File: src/rtl/tinysoc_seq.sv
// tinysoc_seq: boot-load and run-control sequencer for the tinysoc 4-bit CPU.
// Fills the instruction memory from a narrow pin bus, two half-words per
// instruction, then gates the CPU enable in free-run or single-step mode.
// It halts on the reserved 11x opcodes and counts executed instructions.
module tinysoc_seq #(
  parameter int IMEM_AW = 3,
  parameter int HALF_W  = 6,
  parameter int CNT_W   = 8
) (
  input  logic                  clk,
  input  logic                  rst,
  input  logic [HALF_W-1:0]     ld_data,
  input  logic                  ld_valid,
  input  logic                  free_run,
  input  logic                  step_req,
  input  logic [2*HALF_W-1:0]   cpu_instr,
  output logic [IMEM_AW-1:0]    imem_w_addr,
  output logic [2*HALF_W-1:0]   imem_w_data,
  output logic                  imem_wr,
  output logic                  cpu_en,
  output logic                  loaded,
  output logic                  halted,
  output logic [CNT_W-1:0]      icount
);

  typedef enum logic [2:0] {
    LOAD_LO,
    LOAD_HI,
    IDLE,
    RUN,
    STEP,
    HALT
  } state_t;

  localparam logic [IMEM_AW-1:0] LAST_ADDR = {IMEM_AW{1'b1}};

  state_t              state;
  logic [IMEM_AW-1:0]  addr_q;
  logic [HALF_W-1:0]   lo_reg;
  logic                step_q;
  logic                step_edge;
  logic                halt_op;
  logic                unused_instr_bits;

  // Counter increment that sticks at all-ones instead of wrapping.
  function automatic logic [CNT_W-1:0] sat_inc(input logic [CNT_W-1:0] v);
    return (&v) ? v : v + 1'b1;
  endfunction

  // Only the two top instruction bits matter for halt detection; opcode
  // types 110 and 111 both land in the 11 prefix.
  assign halt_op           = (cpu_instr[2*HALF_W-1 -: 2] == 2'b11);
  assign unused_instr_bits = ^cpu_instr[2*HALF_W-3:0];

  // A held step_req must produce only one step, so act on its rising edge.
  assign step_edge = step_req & ~step_q;

  // Write port is driven straight from the pins so the high half and the
  // write strobe land in the same cycle; the address is the word counter.
  assign imem_w_addr = addr_q;
  assign imem_w_data = {ld_data, lo_reg};

  // Combinational strobes: memory write in LOAD_HI, CPU enable in RUN/STEP
  // with the halt opcode masked in the same cycle it is presented.
  always_comb begin
    imem_wr = 1'b0;
    cpu_en  = 1'b0;
    case (state)
      LOAD_HI: imem_wr = ld_valid;
      RUN:     cpu_en  = free_run & ~halt_op;
      STEP:    cpu_en  = ~halt_op;
      default: begin
        imem_wr = 1'b0;
        cpu_en  = 1'b0;
      end
    endcase
  end

  // Sequencer state, load bookkeeping, status flags and executed count.
  always_ff @(posedge clk) begin
    if (rst) begin
      state  <= LOAD_LO;
      addr_q <= '0;
      lo_reg <= '0;
      step_q <= 1'b0;
      loaded <= 1'b0;
      halted <= 1'b0;
      icount <= '0;
    end else begin
      step_q <= step_req;

      if (cpu_en) begin
        icount <= sat_inc(icount);
      end

      case (state)
        LOAD_LO: begin
          if (ld_valid) begin
            lo_reg <= ld_data;
            state  <= LOAD_HI;
          end
        end

        LOAD_HI: begin
          if (ld_valid) begin
            if (addr_q == LAST_ADDR) begin
              loaded <= 1'b1;
              state  <= IDLE;
            end else begin
              addr_q <= addr_q + 1'b1;
              state  <= LOAD_LO;
            end
          end
        end

        IDLE: begin
          // free_run takes precedence; a coincident step edge is dropped.
          if (free_run) begin
            state <= RUN;
          end else if (step_edge) begin
            state <= STEP;
          end
        end

        RUN: begin
          if (halt_op) begin
            halted <= 1'b1;
            state  <= HALT;
          end else if (!free_run) begin
            state <= IDLE;
          end
        end

        STEP: begin
          if (halt_op) begin
            halted <= 1'b1;
            state  <= HALT;
          end else begin
            state <= IDLE;
          end
        end

        HALT: begin
          state <= HALT;
        end

        default: begin
          state <= LOAD_LO;
        end
      endcase
    end
  end

endmodule

File: config.mk
export PLATFORM = asap7
export DESIGN_NAME = tinysoc_seq
export DESIGN_NICKNAME = d
export VERILOG_FILES = /design/src/rtl/tinysoc_seq.sv
export SDC_FILE = /design/constraint.sdc
export NUM_CORES = 1
export LEC_CHECK = 0
export BUFFER_PORTS_ARGS = -buffer_cell BUFx2_ASAP7_75t_R
export CORE_MARGIN = 3
export CORE_UTILIZATION = 50
export CORNER = BC
export DETAILED_ROUTE_END_ITERATION = 16
export PLACE_DENSITY_LB_ADDON = 0.15
export SYNTH_ARGS = -nofsm -noshare
export SYNTH_HDL_FRONTEND = slang
export SYNTH_SLANG_ARGS = --single-unit
File: constraint.sdc
# times in ps, capacitances in fF
create_clock -name clk -period 230 [get_ports clk]
set_input_delay 23 -clock clk [delete_from_list [all_inputs] [get_ports clk]]
set_output_delay 23 -clock clk [all_outputs]
set_load 2 [all_outputs]
After elaboration in Yosys (flattened, before gate mapping). Cells that the tools add are included.

Output and inout port bits: 27. Logic and storage cells: 46. Register bits: 23. Input port bits: 23.

Add/subtract/negate cells: 2. Mux-type cells: 11. Bitwise operators: 6. Reductions and logical operators: 9. Equality and inequality tests: 11.

Operators with widths (number): $mux W3 (7); $pmux W3 S6 (1); $eq A3 B3 Y1 const B (3); $add A8 B1 Y8 const B (1); $reduce_and A8 Y1 (1); $eq A3 B2 Y1 const B (2); $ne A3 B3 Y1 const B (2); $reduce_and A2 Y1 (3); $reduce_and A3 Y1 (2); $ne A2 B2 Y1 const B (2); $not A1 Y1 (4); $reduce_and A4 Y1 (1); $add A3 B1 Y3 const B (1); $eq A3 B1 Y1 const B (1); $logic_not A3 Y1 (1); $and A1 B1 Y1 (2); $eq A2 B2 Y1 const B (1); $mux W2 (1); $pmux W1 S2 (1); $reduce_or A2 Y1 (1); $mux W1 (1).

Depth between registers and ports, before layout.
Word-level depth: 5. Mapped depth: 7. Gate-level depth less buffers: 6.

Worst setup path after synthesis. Ideal clock, no wire load.

Path kind: register -> register. From: register icount[5]. To: register icount[1]. Arrival time: 162.6 ps. Buffers on the path: 0. Cell stages (with the launch flop): 6. Setup slack: 52.4 ps. Library setup time: 15.0 ps. Data required time: 215.0 ps. Period minus slack after synthesis: 177.6 ps. Path through: DFFHQNx1 > OR4x1 > OA21x2 > OA211x2 > XNOR2x2 > AND2x2.

Cells in the longest elaborated chain, start to end: 3.

Ends and longest elaborated chain: from (decl) (RTL line 23) `output logic [CNT_W-1:0] icount`; from (signal assigned) (RTL line 93) `icount <= sat_inc(icount);`; $reduce_and A8 Y1 (RTL line 47) `return (&v) ? v : v + 1'b1;`; $not A1 Y1 (no line); $reduce_and A2 Y1 (no line).

No other way between the ends. A chain may end at the register's enable or synchronous reset.

Worst setup path in the final report.
From: register state[0]. To: output cpu_en.

Cells in the longest elaborated chain, start to end: 2. Elaborated cells on any way between the ends: 3. Those cells by class: eq/ne (2); mux (1).

Ends and longest elaborated chain: from (decl) (RTL line 37) `state_t state;`; from (signal assigned) (RTL line 82) `state <= LOAD_LO;`; from (signal assigned) (RTL line 100) `state <= LOAD_HI;`; from (signal assigned) (RTL line 108) `state <= IDLE;`; $eq A3 B3 Y1 / $eq A3 B2 Y1 (equally long branches) (RTL line 68) `case (state)`; $pmux W1 S2 (*) (RTL line 68); to (decl) (RTL line 20) `output logic cpu_en,`.

Mark *: on every way between the ends. The rest lies on a longest branch, timed or not.

==> impl_metrics.ini <==
[synthesis]
synthCells = 148
synth_top_area_share_pct = 37.7
synth.area.top_cells = DFFHQNx1, OA211x2, INVx1
syn_area_per_cell_um2 = 0.120
synth_nets = 171
ys_ff_latch = 23
synth.yosys.seq_area_share_pct = 37.7
syn_area_um2 = 17.8
yosys_warnings = 1
yosys.area.top_type = DFFHQNx1
synth_cell_types = 28

[detailed_routing]
wl_m2_um = 126
wl_m3_um = 170
routed_via_density = 6.04
drcViolationCount = 0
postRouteWirelength_um = 402
vias = 1354
firstDrtPassIters = 2
drt-initial-drc-count = 30
avgRoutedWirePerCell_um = 1.79
wl_m4_um = 51
postRouteAntennaNets = 0

[place]
place_congestion = 0.486
postPlaceCellArea_um2 = 21.0
hpwl_um = 329
io_buffers = 39

[final_layout]
antenna_cells = 0
drive_gt1_share_pct = 44.0
post-route-cell-area_um2 = 21.6
fin_nets = 206
area_delta_synth_final_pct = 21.2
layout_commonest_cell = BUFx2
largest_register_ff_count = 8
final_cell_mix = BUFx2, INVx1, DFFHQNx1

[clock_tree]
clock_sinks = 23
cts_buffer_depth = 2
cts_buffers = 3
h-tree-depth = 1
tritoncts = done
root_buffer = BUFx2
path_clk_slew_ps = 31
clock_latency_ps = 37

[power_and_ir_drop]
p_leak_nw = 13.1
finalPower_mw = 0.299
power.density_nw_per_um2 = 13900
vdd_ir_drop_max_uv = 4020

[floorplanning]
core_um2 = 33.7
die_area_um2 = 143
initial_core_util_pct = 52.8
rows = 21
die_x_um = 12.0
io_pins = 50
die_h_um = 12.0

[sta]
fin_crit_sh_pct = 95.9
slew_viol_final = 0
hold_viol_final = 0
period_minus_slack_ps = 221
relSlewSlack_pct = 77.1
rsz0062_at_grt = no
setup_viol = 0
fin_tns_setup_ps = 0
fmax_mhz = 4530
worst_pin_slew_ps = 73.3
fin_skew_ps = 3.17

[min_path]
min_path_type = input pin to register
worstHoldStart = rst
holdPathStages = 2

[global_route]
first_global_vias = 1333
grt.total_usage_pct = 3.50
grt_max_degree = 17
grt_pass1_wl_um = 630
grt.overflow.total = 0

[worst_setup_path]
crit_start = state[0]
r2r_cells = 5
critPathKind = register to primary output
path_max_fanout = 8
cp-end-kind = primary output
crit_required_ps = 207
arrival_ps = 198
r2r_start = state[1]
cp-start-kind = register

[job]
cap_violations = 0

[run_status]
outcome = complete, no violations
==> cell type report <==
type / instances / area, um2
fillers: 208 / 12.1
inverters: 28 / 1.34
flip-flops and latches: 23 / 6.75
multi-input cells: 85 / 8.70
clock buffers: 4 / 0.452
well taps: 42 / 1.22
repair buffers: 42 / 3.09
==> critical path, cell delays in order, from the launching register on <==
cell	delay, ps
DFFHQNx2	60
INVx2	16
AND4x1	27
OAI21x1	21
INVx2	17
BUFx2	19
==> power breakdown <==
part           switching [mW]  internal (mW)
logic                  0.0223         0.0207
clock network          0.0497         0.0474
registers             0.00305          0.156
==> per-layer routing <==
| metal | up-vias | share of wire, % | GRT usage (%) |
|---|---|---|---|
| M7 | - | 0 | 0 |
| M6 | 0 | 0 | 0 |
| M5 | 0 | 13 | 2.76 |
| M4 | 28 | 13 | 2.69 |
| M3 | 72 | 42 | 6.14 |
| M2 | 691 | 31 | 5.91 |
| M1 | 563 | - | - |
==> cells in the mapped netlist (all sizes together) <==
cell	instances
INV	28
DFFHQN	23
BUF	12
AND3	10
AO21	10
OA211	10
NAND2	8
NOR2	6
OA21	6
AND2	5
OR3	5
OR4	5
OAI21	4
AND4	3
AOI211	3
AOI21	2
OR2	2
OR5	2
AO33	1
NOR3	1
OA22	1
XNOR2	1
==> final timing paths <==
kind,end,slack (ps)
hold reg to reg,halted,38
setup / recovery,cpu_en,9
hold / removal,halted,3
setup reg to reg,icount[6],46
==> kinds of logic (layout without fill, tap and decap cells) <==
kind of cell / count (synthesis) / after routing / share of synthesized area [%]
simple gates: 47 / 47 / 24.5
buf+inv: 40 / 74 / 13.4
compound gates: 37 / 37 / 23.5
flops: 23 / 23 / 37.7
xor+xnor: 1 / 1 / 0.902
==> timing repair <==
item,CTS,global route
endpoints found under the hold margin,1,0
resized for setup,0,3
setup buffers,0,0
hold buffers,1,0
endpoints found under the setup margin,0,1
==> metrics by stage <==
step	std cells	hold slack, ps	utilization (%)	setup slack (ps)
after floorplan	148	26.0	-	52.4
after global placement	219	36.1	62.3	37.7
after detailed placement	219	36.6	62.3	35.9
after CTS	224	2.26	63.9	4.14
after global routing	224	2.35	64.0	0.119
final	224	2.67	64.0	9.40
(Power assumes the default switching activity.)
